## src/rtl/pc_fetch_unit_pkg.sv

```systemverilog
// Shared types and constants for the PC/fetch sequencer: FSM encoding, fault causes, word size.
// Pure declarations; no latency or flow-control behaviour of its own.
package pc_fetch_unit_pkg;

  typedef enum logic [1:0] {
    ST_REQ   = 2'd0,
    ST_HOLD  = 2'd1,
    ST_FAULT = 2'd2
  } fetch_state_t;

  localparam logic FAULT_TIMEOUT  = 1'b0;
  localparam logic FAULT_MISALIGN = 1'b1;

  localparam int unsigned WORD_BYTES = 4;
  localparam int unsigned TO_CNT_W   = 8;

  function automatic logic [31:0] jump_target(input logic [31:0] pc_plus4,
                                              input logic [25:0] instr_index);
    return {pc_plus4[31:28], instr_index, 2'b00};
  endfunction

  function automatic logic word_misaligned(input logic [1:0] addr_lsb);
    return addr_lsb != 2'b00;
  endfunction

endpackage

```

## src/rtl/pc_fetch_unit_next_pc_sel.sv

```systemverilog
// Next-PC selection: jump_reg > jump > branch > sequential, plus jr alignment flag.
// Purely combinational, zero latency; no flow control.
module pc_fetch_unit_next_pc_sel
  import pc_fetch_unit_pkg::*;
(
  input  logic [31:0] pc_plus4,
  input  logic [31:0] se_immediate,
  input  logic [25:0] instr_index,
  input  logic        branch_taken,
  input  logic        jump,
  input  logic        jump_reg,
  input  logic [31:0] jr_addr,
  output logic [31:0] next_pc,
  output logic        misaligned
);

  logic [31:0] branch_target;

  // Word offset scaled to bytes; overflow wraps silently.
  assign branch_target = pc_plus4 + (se_immediate << 2);

  always_comb begin
    next_pc    = pc_plus4;
    misaligned = 1'b0;
    if (jump_reg) begin
      next_pc    = jr_addr;
      misaligned = word_misaligned(jr_addr[1:0]);
    end else if (jump) begin
      next_pc = jump_target(pc_plus4, instr_index);
    end else if (branch_taken) begin
      next_pc = branch_target;
    end
  end

endmodule

```

## src/rtl/pc_fetch_unit.sv

```systemverilog
// PC register, instruction register and req/ack fetch FSM with ack-timeout and jr-alignment faults.
// Fetch latency >= 1 cycle after retire; stall holds the instruction, imem_req waits on imem_ack.
module pc_fetch_unit
  import pc_fetch_unit_pkg::*;
#(
  parameter logic [31:0] RESET_PC    = 32'h0000_0000,
  parameter int unsigned TIMEOUT_CYC = 255
) (
  input  logic        clk,
  input  logic        rst_n,
  output logic        imem_req,
  output logic [31:0] imem_addr,
  input  logic        imem_ack,
  input  logic [31:0] imem_rdata,
  output logic [31:0] instr,
  output logic        instr_valid,
  output logic [15:0] immediate,
  input  logic [31:0] se_immediate,
  input  logic        branch_taken,
  input  logic        jump,
  input  logic        jump_reg,
  input  logic [31:0] jr_addr,
  input  logic        advance,
  input  logic        stall,
  output logic [31:0] pc,
  output logic [31:0] pc_plus4,
  output logic        fetch_fault,
  output logic        fault_cause
);

  localparam logic [TO_CNT_W-1:0] TO_LAST = TO_CNT_W'(TIMEOUT_CYC - 1);

  fetch_state_t        state_q;
  fetch_state_t        state_d;
  logic                started_q;
  logic [TO_CNT_W-1:0] to_cnt_q;
  logic [31:0]         pc_q;
  logic [31:0]         instr_q;
  logic                instr_valid_q;
  logic                fault_q;
  logic                cause_q;

  logic [31:0] next_pc;
  logic        misaligned;
  logic        fetch_done;
  logic        req_wait;
  logic        timeout_hit;
  logic        retire_ok;
  logic        retire_bad;

  pc_fetch_unit_next_pc_sel u_next_pc_sel (
    .pc_plus4     (pc_plus4),
    .se_immediate (se_immediate),
    .instr_index  (instr_q[25:0]),
    .branch_taken (branch_taken),
    .jump         (jump),
    .jump_reg     (jump_reg),
    .jr_addr      (jr_addr),
    .next_pc      (next_pc),
    .misaligned   (misaligned)
  );

  always_ff @(posedge clk or negedge rst_n) begin
    if (!rst_n) begin
      state_q <= ST_REQ;
    end else begin
      state_q <= state_d;
    end
  end

  // started_q keeps the request low for the first cycle out of reset, which also
  // discards any ack still in flight from before the reset.
  always_comb begin
    state_d     = state_q;
    imem_req    = 1'b0;
    fetch_done  = 1'b0;
    req_wait    = 1'b0;
    timeout_hit = 1'b0;
    retire_ok   = 1'b0;
    retire_bad  = 1'b0;
    case (state_q)
      ST_REQ: begin
        imem_req    = started_q;
        fetch_done  = started_q && imem_ack;
        req_wait    = started_q && !imem_ack;
        timeout_hit = req_wait && (to_cnt_q == TO_LAST);
        if (fetch_done) begin
          state_d = ST_HOLD;
        end else if (timeout_hit) begin
          state_d = ST_FAULT;
        end
      end
      ST_HOLD: begin
        retire_ok  = advance && !stall && !misaligned;
        retire_bad = advance && !stall && misaligned;
        if (retire_bad) begin
          state_d = ST_FAULT;
        end else if (retire_ok) begin
          state_d = ST_REQ;
        end
      end
      ST_FAULT: begin
        state_d = ST_FAULT;
      end
      default: begin
        state_d = ST_FAULT;
      end
    endcase
  end

  always_ff @(posedge clk or negedge rst_n) begin
    if (!rst_n) begin
      started_q     <= 1'b0;
      to_cnt_q      <= '0;
      pc_q          <= RESET_PC;
      instr_q       <= '0;
      instr_valid_q <= 1'b0;
      fault_q       <= 1'b0;
      cause_q       <= 1'b0;
    end else begin
      started_q <= 1'b1;

      if (fetch_done) begin
        instr_q       <= imem_rdata;
        instr_valid_q <= 1'b1;
        to_cnt_q      <= '0;
      end else if (req_wait) begin
        to_cnt_q <= to_cnt_q + 1'b1;
      end

      if (timeout_hit) begin
        fault_q <= 1'b1;
        cause_q <= FAULT_TIMEOUT;
      end

      if (retire_ok) begin
        pc_q          <= next_pc;
        instr_valid_q <= 1'b0;
      end

      // A misaligned jr target leaves pc on the offending instruction for debug.
      if (retire_bad) begin
        fault_q       <= 1'b1;
        cause_q       <= FAULT_MISALIGN;
        instr_valid_q <= 1'b0;
      end
    end
  end

  assign pc          = pc_q;
  assign pc_plus4    = pc_q + 32'(WORD_BYTES);
  assign imem_addr   = pc_q;
  assign instr       = instr_q;
  assign instr_valid = instr_valid_q;
  assign immediate   = instr_q[15:0];
  assign fetch_fault = fault_q;
  assign fault_cause = cause_q;

endmodule
```

## config.mk

```make
export PLATFORM = asap7
export DESIGN_NAME = pc_fetch_unit
export DESIGN_NICKNAME = d
export VERILOG_FILES = /design/src/rtl/pc_fetch_unit_pkg.sv /design/src/rtl/pc_fetch_unit_next_pc_sel.sv /design/src/rtl/pc_fetch_unit.sv
export SDC_FILE = /design/constraint.sdc
export NUM_CORES = 1
export LEC_CHECK = 0
export ABC_AREA = 0
export BUFFER_PORTS_ARGS = -buffer_cell BUFx4_ASAP7_75t_R
export CORE_UTILIZATION = 56
export CORNER = TC
export CTS_CLUSTER_SIZE = 24
export DETAILED_ROUTE_END_ITERATION = 6
export GPL_TIMING_DRIVEN = 0
export PLACE_DENSITY = 0.84
export SETUP_SLACK_MARGIN = 30.0
export SYNTH_ARGS = -nofsm -noshare
export SYNTH_HDL_FRONTEND = slang
export SYNTH_SLANG_ARGS = --single-unit
export TNS_END_PERCENT = 100
```

## constraint.sdc

```tcl
# times in ps, capacitances in fF
create_clock -name clk -period 640 [get_ports clk]
set_clock_uncertainty 10 [all_clocks]
set_input_delay 96 -clock clk [delete_from_list [all_inputs] [get_ports clk]]
set_output_delay 96 -clock clk [all_outputs]
set_load 5 [all_outputs]
```

==> results of run 1 <==
[metrics by stage]
| stage | utilization | setup WS (ps) | power (uW) | cells | hold slack (ps) |
|---|---|---|---|---|---|
| finish | 0.711 | 44.2 | 1090 | 1537 | 45.1 |
| global placement | 0.704 | 50.4 | 984 | 1521 | 46.8 |
| CTS | 0.711 | 44.0 | 1080 | 1537 | 45.9 |
| floorplan | - | 56.5 | 781 | 1168 | 44.8 |
| global route | 0.711 | 31.1 | 1120 | 1537 | 47.9 |
| detailed placement | 0.704 | 49.1 | 990 | 1521 | 46.9 |
[cells by family (layout without fill, tap and decap cells)]
group | after synthesis | count (layout) | synth area share
and+or+nand+nor | 379 | 379 | 0.274
DFF | 78 | 78 | 0.227
other | 1 | 79 | 0.000336
xor gates and xnor gates | 81 | 81 | 0.0999
buffers and inverters | 234 | 491 | 0.107
AOI/OAI and AO/OA | 303 | 303 | 0.277
adders and majority gates | 14 | 14 | 0.0152
[power by group through the flow]
stage / Combinational (uW) / Sequential (uW) / Clock, uW
after floorplan: 587 / 194 / 0
after global placement: 787 / 197 / 0
after detailed placement: 792 / 198 / 0
after CTS: 794 / 194 / 95.0
after global routing: 820 / 197 / 99.8
final: 795 / 195 / 95.5
[what timing repair did]
action,CTS,global route
resized for setup,0,1
hold buffers,0,0
setup endpoints to repair,0,1
[state kept, by name, summed over array words and instances (netlist names)]
name / flops
fault_cause: 1
imem_addr: 32
state_q: 2
to_cnt_q: 8
fetch_fault: 1
instr: 32
started_q: 1
instr_valid: 1
[cells in the mapped netlist (2+ instances only)]
cell and count:
AO31x2 11, AOI22x1 3, OR5x1 5, AOI21x1 15
BUFx2 104, OA31x2 12, AO32x1 5, AO21x1 100
XNOR2x2 63, AO22x1 11, BUFx3 4, AOI211x1 6
NOR3x1 10, NOR2x1 24, AOI221x1 4, AND2x2 98
MAJx2 12, OR3x1 61, NAND3x1 8, OA21x2 58
OA211x2 31, OAI21x1 21, OR4x1 25, DFFASRHQNx1 78
FAx1 2, BUFx6f 4, AO211x2 2, AND3x1 38
NAND2x1 53, OA22x2 6, AND4x1 19, INVx1 121
XOR2x2 17, AO221x1 15, OR2x2 31, AND5x1 6
[final timing paths]
| check | cells past startpoint | startpoint | endpoint | slack [ps] |
|---|---|---|---|---|
| max in group asynchronous | 1 | rst_n | imem_addr[27] | 511 |
| worst min register to register | 1 | fault_cause | fault_cause | 46 |
| worst min-delay path | 1 | rst_n | instr[28] | 45 |
| worst max-delay path | 13 | imem_addr[2] | imem_addr[30] | 44 |
| worst max register to register | 13 | imem_addr[2] | imem_addr[30] | 44 |
| min in group clk | 1 | fault_cause | fault_cause | 46 |
[cell usage in the layout (no fill, tap or decap), drive strengths merged, types with 19 or more instances in the layout]
| cell | n |
|---|---|
| TIEHI | 79 |
| OR4 | 25 |
| AND4 | 19 |
| AO21 | 100 |
| BUF | 365 |
| OAI21 | 21 |
| OR3 | 61 |
| AND2 | 98 |
| XNOR2 | 64 |
| DFFASRHQN | 78 |
| NAND2 | 53 |
| OA211 | 31 |
| OR2 | 31 |
| NOR2 | 24 |
| AND3 | 38 |
| OA21 | 58 |
| INV | 126 |
[per-layer routing]
metal / vias up / track usage
M1: 4304 / -
M7: - / 0
M4: 143 / 0.0580
M2: 6239 / 0.320
M3: 983 / 0.301
M6: 0 / 0
M5: 2 / 0.0329
[area by class of cell]
type | count | share of cell area
Clock inverter | 4 | 0.00214
Inverter | 122 | 0.0329
Multi-Input combinational cell | 777 | 0.531
Timing Repair Buffer | 241 | 0.151
Sequential cell | 78 | 0.181
Tap cell | 112 | 0.0200
Tie cell | 79 | 0.0212
Clock buffer | 12 | 0.00840
Buffer | 112 | 0.0523
==> flow_summary.yaml, run 1 <==
layout:
  nFillCells: 1320
  multi_input_area_um2: 86.7
  regArea_um2: 29.6
  fin_area_um2: 163
  drive_above_1_share: 0.502
  final_nets: 1526
  n_antenna_cell: 0
  area_growth_pct: 25.3
timing:
  tns_ps: 0
  finalCritPeriodShare: 0.931
  post-route-min-period_ps: 596
  slew_viol_final: 0
  setup_viol: 0
  worst_pin_slew_ps: 218
  clock.fmax_mhz: 1680
  finalHoldViolCount: 0
  rsz0062_at_grt: "false"
  slew_headroom: 0.319
job:
  maxCapViolations: 0
synthesis:
  ys_ff_latch: 78
  synth_area_leaders: "DFFASRHQNx1, XNOR2x2, AO21x1, AND2x2, BUFx2"
  yosysSeqAreaShare: 0.227
  synth_cells: 1090
  synth_area_um2: 130
  avgSynthCellArea_um2: 0.119
  yosysUniqueCellTypes: 43
  synth_top_cell_by_area: "DFFASRHQNx1"
  synth_top_area_frac: 0.227
  synth-async-reset-ratio: 1.00
  ys.flop_type: "DFFASRHQNx1"
  ys_warn_count: 1
detailed_routing:
  drtAntennaViolNets: 0
  drc: 0
  m4_wirelength_um: 575
  routed-via-count: 11700
  top_layer: "M6"
  wl_mm: 3.68
  wl_m2_mm: 1.17
  drtPass1Iterations: 5
  viasPerCell: 7.59
  wl_per_cell_um: 2.39
  dr.first_iter.drc_count: 235
  wl_m3_mm: 1.81
power_and_ir_drop:
  p_sw_uw: 504
  p_clk_frac: 0.088
  pwr-share-seq: 0.180
  p_int_uw: 582
  p_sw_frac: 0.464
  leakagePower_uw: 0.136
  p_comb_frac: 0.732
  ir_worst_vdd_mv: 2.80
  power_density_nw_per_um2: 6650
worst_setup_path:
  cp-end-kind: "flop"
  critPathLaunchType: "flop"
  cp_top_family: "simple AND/OR/NAND/NOR gates"
  critical_path_required_ps: 680
  cp_max_fo: 10
  crit_type: "flop to flop"
  slowest_stage: "DFFASRHQNx1"
  path_buf_inv: 3
  cp_data_arrival_time_ps: 636
  path_common_cell: "BUFx3"
  worstPathCellList: "BUFx2 -> OR4x1 -> BUFx3 -> NOR3x2 -> BUFx3 -> AND4x1 -> XNOR2x2 -> OR5x1 -> OR2x2 -> OR3x1 -> AOI211x1 -> OA21x2 -> OA31x2"
  critPathMaxStageDelay_ps: 63
clock_network:
  numCtsBuffers: 9
  htreeDepth: 3
  clk_pin_slew_ps: 26
  cts_tree: "done"
  cts_root_buf: "BUFx4"
  clk_latency_ps: 67
  post-cts-setup-buffers: 0
  clock_sinks: 78
  clockBufferDepth: 2
global_route:
  grt_pass1_wl_mm: 5.55
  grt-ovfl-total: 0
  grt_usage: 0.146
  grt_start_max_net_pins: 79
  grt_pass1_vias: 10500
floorplanning:
  core_um2: 229
  rows: 56
  die_area_um2: 298
  initial_core_util: 0.568
  pin_count: 252
  die_x_um: 17.2
  fp.dieH_um: 17.2
placement:
  dp_hpwl_mm: 3.03
  postPlaceCellArea_um2: 162
  gp_congestion: 0.619
  io_buffers: 241
min_path:
  hold_class: "primary input to asynchronous set/reset pin"
run_status:
  outcome: "finished clean"
(Power assumes the default switching activity.)
==> run 2: changes to the inputs <==
ABC_AREA = 1   (was 0)
==> flow_summary.yaml, run 2 <==
placement:
  dp_hpwl_mm: 2.93
  gp_congestion: 0.617
  dp_worst_setup_slack_ps: 101
  io_buffers: 245
synthesis:
  synth.most_common_cell: "INVx1"
  ys_warn_count: 1
  synth_top_area_frac: 0.229
  ys.flop_type: "DFFASRHQNx1"
  synth_top_cell_by_area: "DFFASRHQNx1"
  yosysUniqueCellTypes: 39
  synth_cells: 1150
  ys_ff_latch: 78
  synth-async-reset-ratio: 1.00
  synth_area_leaders: "DFFASRHQNx1, OAI21x1, NAND2x1, AOI21x1, NOR2x1"
  synthTopCellsByCount: "INVx1, NAND2x1, OAI21x1"
  synth_area_um2: 129
  yosysSeqAreaShare: 0.229
  avgSynthCellArea_um2: 0.112
job:
  maxCapViolations: 0
layout:
  postLayoutCoreUtil: 0.724
  nFillCells: 1291
  multi_input_area_um2: 84.1
  drive_above_1_share: 0.334
  final_cell_mix: "BUFx4, INVx1, NAND2x1"
  final_nets: 1590
  n_antenna_cell: 0
  regArea_um2: 29.6
  area_growth_pct: 25.6
  mostFrequentLayoutCell: "BUFx4"
clock_network:
  post-cts-setup-buffers: 0
  numCtsBuffers: 9
  clock_sinks: 78
  cts_root_buf: "BUFx4"
  clockBufferDepth: 2
  htreeDepth: 3
  clk_latency_ps: 64
  post_cts_resized: 0
  clk_pin_slew_ps: 25
  cts_tree: "done"
  holdBufCountCts: 0
worst_setup_path:
  crit_type: "flop to output pin"
  cp_max_fo: 9
  path_common_cell: "NAND2x2"
  worstPathCellList: "NOR2x2 -> NAND2x2 -> NOR3x2 -> NAND2x2 -> NOR2x1 -> XOR2x2 -> BUFx4"
  critPathLaunch: "imem_addr[2]"
  critPathMaxStageDelay_ps: 92
  r2r_cells: 14
  rr_startpoint: "imem_addr[2]"
  rrSetupSlack_ps: 94
  slowest_stage: "DFFASRHQNx1"
  critical_path_required_ps: 534
  path_buf_inv: 1
  cp_data_arrival_time_ps: 464
  critPathLaunchType: "flop"
  reg2reg_to: "imem_addr[22]"
  cp-end-kind: "output pin"
  cp_top_family: "simple AND/OR/NAND/NOR gates"
run_status:
  outcome: "finished clean"
global_route:
  grtUsagem4: 0.0455
  use_m2: 0.312
  globalRoutem3Util: 0.265
  grt_pass1_vias: 10200
  busiest_layer: "M2"
  grt-ovfl-total: 0
  grt_usage: 0.135
  grt_pass1_wl_mm: 5.17
  grt_start_max_net_pins: 79
timing:
  finalCritPeriodShare: 0.890
  post-route-min-period_ps: 570
  finalHoldViolCount: 0
  finalWorstSetupSlack_ps: 70.1
  setup_viol: 0
  rsz0062_at_grt: "false"
  worst_pin_slew_ps: 255
  clock.fmax_mhz: 1750
  tns_ps: 0
  slew_viol_final: 0
  slew_headroom: 0.203
power_and_ir_drop:
  p_int_uw: 168
  leakagePower_uw: 0.158
  p_comb_frac: 0.348
  p_sw_frac: 0.389
  pwr-share-seq: 0.340
  power_density_nw_per_um2: 1700
  p_sw_uw: 107
  ir_worst_vdd_mv: 1.09
  p_clk_frac: 0.312
detailed_routing:
  wl_per_cell_um: 2.09
  drtAntennaViolNets: 0
  dr.first_iter.drc_count: 265
  routed-via-count: 11100
  wl_mm: 3.34
  drc: 0
  viasPerCell: 6.93
  drtPass1Iterations: 4
min_path:
  hold_class: "primary input to asynchronous set/reset pin"
floorplanning:
  die_area_um2: 296
  die_x_um: 17.2
  pin_count: 252
  initial_core_util: 0.576
  core_um2: 225
  fp.dieH_um: 17.2
  rows: 55
run 2: changes by cell type in the layout (fill, tap and decap cells not counted), moves of 22 or more:
cell,change
OR4x1,-24
XNOR2x2,-60
OR3x1,-52
INVx1,+75
NAND2x1,+69
OR2x2,-29
NOR2x1,+83
AOI21x1,+70
OA211x2,-22
OAI21x1,+91
OA21x2,-34
AND2x2,-76
run 2: per-stage QoR:
step | power [uW] | instances | hold slack [ps] | area (um^2)
6_report | 276 | 1598 | 34.8 | 163
5_1_grt | 284 | 1598 | 44.5 | 163
4_1_cts | 275 | 1598 | 45.2 | 163
3_5_place_dp | 192 | 1583 | 45.6 | 161
3_3_place_gp | 191 | 1583 | 45.5 | 161
2_1_floorplan | 163 | 1228 | 43.8 | 133
run 2: metal layers:
layer | wire (um) | part of all wire | up-vias
M7 | 0 | 0 | -
M6 | 0 | 0 | 0
M5 | 161 | 0.048 | 0
M4 | 464 | 0.14 | 169
M3 | 1560 | 0.47 | 861
M2 | 1150 | 0.34 | 5822
M1 | - | - | 4219
run 2: logic make-up (layout without fill, tap and decap cells):
kind of cell	Yosys count	in the layout	synth area share
xor gates and xnor gates	43	43	0.0538
buffers and inverters	292	552	0.121
and+or+nand+nor	384	384	0.297
AOI/OAI and AO/OA	345	345	0.291
adders and majority gates	7	7	0.00823
other	1	79	0.000338
DFF	78	78	0.229
run 2: worst max path at each step:
stage                    end  slack (ps)  cells after the start
3_5_place_dp   imem_addr[31]         101                     15
2_1_floorplan  imem_addr[24]         111                     15
3_3_place_gp   imem_addr[31]         105                     15
4_1_cts         pc_plus4[31]          75                      7
5_1_grt         pc_plus4[31]          53                      7
6_report        pc_plus4[31]          70                      7
run 2: power by group through the flow:
stage	clock [uW]	sequential [uW]	combinational [uW]
6_report	86.0	93.8	95.9
5_1_grt	90.4	93.7	99.9
4_1_cts	86.0	93.8	95.3
3_5_place_dp	0	96.9	95.0
3_3_place_gp	0	96.9	94.2
2_1_floorplan	0	96.9	66.0
run 2: layout make-up:
| class | instances | share of cell area |
|---|---|---|
| Timing Repair Buffer | 245 | 0.154 |
| Tap cell | 110 | 0.0197 |
| Clock inverter | 5 | 0.00260 |
| Inverter | 201 | 0.0546 |
| Multi-Input combinational cell | 779 | 0.518 |
| Buffer | 91 | 0.0414 |
| Tie cell | 79 | 0.0213 |
| Sequential cell | 78 | 0.182 |
| Clock buffer | 10 | 0.00673 |
==> run 3: changes to the inputs <==
CORE_UTILIZATION = 51   (was 56)
PLACE_DENSITY = 0.81   (was 0.84)
clock period = 470 ps   (was 640 ps; I/O delays follow)
==> flow_summary.yaml, run 3 (synthesis gave the netlist of run 2 again) <==
run_status:
  outcome: "finished, violations left"
  violations: "negative setup slack"
floorplanning:
  pin_count: 252
  die_area_um2: 321
  initial_core_util: 0.520
  core_um2: 249
  rows: 58
  die_x_um: 17.9
  fp.dieH_um: 17.9
timing:
  worst_pin_slew_ps: 235
  finalWorstSetupSlack_ps: -18.6
  setup_viol: 18
  finalCritPeriodShare: 1.04
  clock.fmax_mhz: 2050
  finalHoldViolCount: 0
  slew_headroom: 0.264
  post-route-min-period_ps: 489
  slew_viol_final: 0
  rsz0062_at_grt: "true"
  tns_ps: -178
global_route:
  use_m2: 0.294
  globalRoutem3Util: 0.276
  grt_pass1_vias: 10800
  busiest_layer: "M2"
  grt-ovfl-total: 0
  grtUsagem4: 0.0436
  grt_usage: 0.133
  grt_pass1_wl_mm: 5.49
  grt_start_max_net_pins: 79
clock_network:
  clk_pin_slew_ps: 25
  clockBufferDepth: 2
  numCtsBuffers: 9
  clk_latency_ps: 64
  clock_sinks: 78
  htreeDepth: 3
  cts_root_buf: "BUFx4"
  cts_tree: "done"
placement:
  dp_hpwl_mm: 2.99
  io_buffers: 245
  postPlaceCellArea_um2: 161
  gp_congestion: 0.601
detailed_routing:
  routed-via-count: 11800
  drc: 0
  drtPass1Iterations: 4
  wl_mm: 3.64
  drtAntennaViolNets: 0
  wl_per_cell_um: 2.14
  dr.first_iter.drc_count: 155
  viasPerCell: 6.94
worst_setup_path:
  critical_path_required_ps: 505
  cp-end-kind: "flop"
  critPathLaunchType: "flop"
  cp_max_fo: 5
  reg2reg_to: "imem_addr[22]"
  r2r_cells: 15
  cp_data_arrival_time_ps: 524
  rrSetupSlack_ps: -19
  crit_type: "flop to flop"
  rr_startpoint: "imem_addr[3]"
  critPathLaunch: "imem_addr[3]"
power_and_ir_drop:
  power_density_nw_per_um2: 2220
  p_clk_frac: 0.311
  p_sw_uw: 152
  p_comb_frac: 0.362
  p_int_uw: 239
  p_sw_frac: 0.388
  ir_worst_vdd_mv: 1.31
  pwr-share-seq: 0.327
  leakagePower_uw: 0.184
layout:
  mostFrequentLayoutCell: "BUFx4"
  drive_above_1_share: 0.419
  area_growth_pct: 36.3
  fin_area_um2: 176
  final_nets: 1684
  n_antenna_cell: 0
  final_cell_mix: "BUFx4, INVx1, OAI21x1"
min_path:
  hold_class: "primary input to asynchronous set/reset pin"
job:
  maxCapViolations: 0
[run 3: changes by cell type in the layout (fill, tap and decap cells not counted), sizes merged]
cell,before,now
BUF,346,441
[run 3: how the worst max path moves through the flow]
stage	slack [ps]	to
6_report	-19	imem_addr[22]
2_1_floorplan	-50	imem_addr[24]
3_5_place_dp	-75	imem_addr[31]
4_1_cts	-11	imem_addr[20]
5_1_grt	-29	imem_addr[24]
3_3_place_gp	-68	imem_addr[31]
[run 3: routing by layer]
layer	wire (um)	vias to the layer above	part of all wire
M5	159	0	0.044
M3	1830	941	0.50
M2	1150	6259	0.31
M6	0	0	0
M4	511	181	0.14
M1	-	4409	-
M7	0	-	0
[run 3: what timing repair did]
| action | 4_1_cts | 5_1_grt |
|---|---|---|
| endpoints found under the hold margin | 0 | 0 |
| setup buffers | 52 | 42 |
| hold buffers | 0 | 0 |
| setup endpoints to repair | 46 | 41 |
| gates resized for setup | 63 | 41 |
| pin swaps | 71 | 98 |
[run 3: critical path, stage by stage (launching register included)]
cell and delay [ps]:
DFFASRHQNx1 82, NOR2x2 36, NAND2x2 36, BUFx6f 29, XOR2x2 32, XOR2x2 42, NAND2x1 14, AOI21x1 24
AOI21x1 18, OAI21x1 27, NAND2x1 21, NAND2x1 20, XOR2x1 23, OA21x2 26, NOR2x1 12, OAI21x1 13
[run 3: layout make-up]
cell class,instances,area [um^2]
repair buffers,339,34.3
well taps,116,3.38
flip-flops and latches,78,29.6
tie cells,79,3.46
clock buffers,11,1.20
multi-input cells,779,88.2
plain buffers,91,6.74
inverters,201,9.11
fillers,1329,72.3
clock inverters,5,0.394
[run 3: power groups by stage]
stage | registers (uW) | clock network [uW] | logic (uW)
after global placement | 132 | 0 | 129
final | 128 | 121 | 142
after floorplan | 132 | 0 | 90.1
after global routing | 128 | 128 | 147
after CTS | 128 | 122 | 135
after detailed placement | 132 | 0 | 130
[run 3: through the flow]
stage	std cells	hold slack, ps	util	total power [uW]	setup slack (ps)
2_1_floorplan	1228	39.3	-	222	-50.1
3_3_place_gp	1589	46.3	0.649	261	-67.9
3_5_place_dp	1589	46.8	0.649	262	-74.7
4_1_cts	1657	20.9	0.687	385	-10.7
5_1_grt	1699	13.6	0.709	402	-29.5
6_report	1699	11.4	0.709	391	-18.6
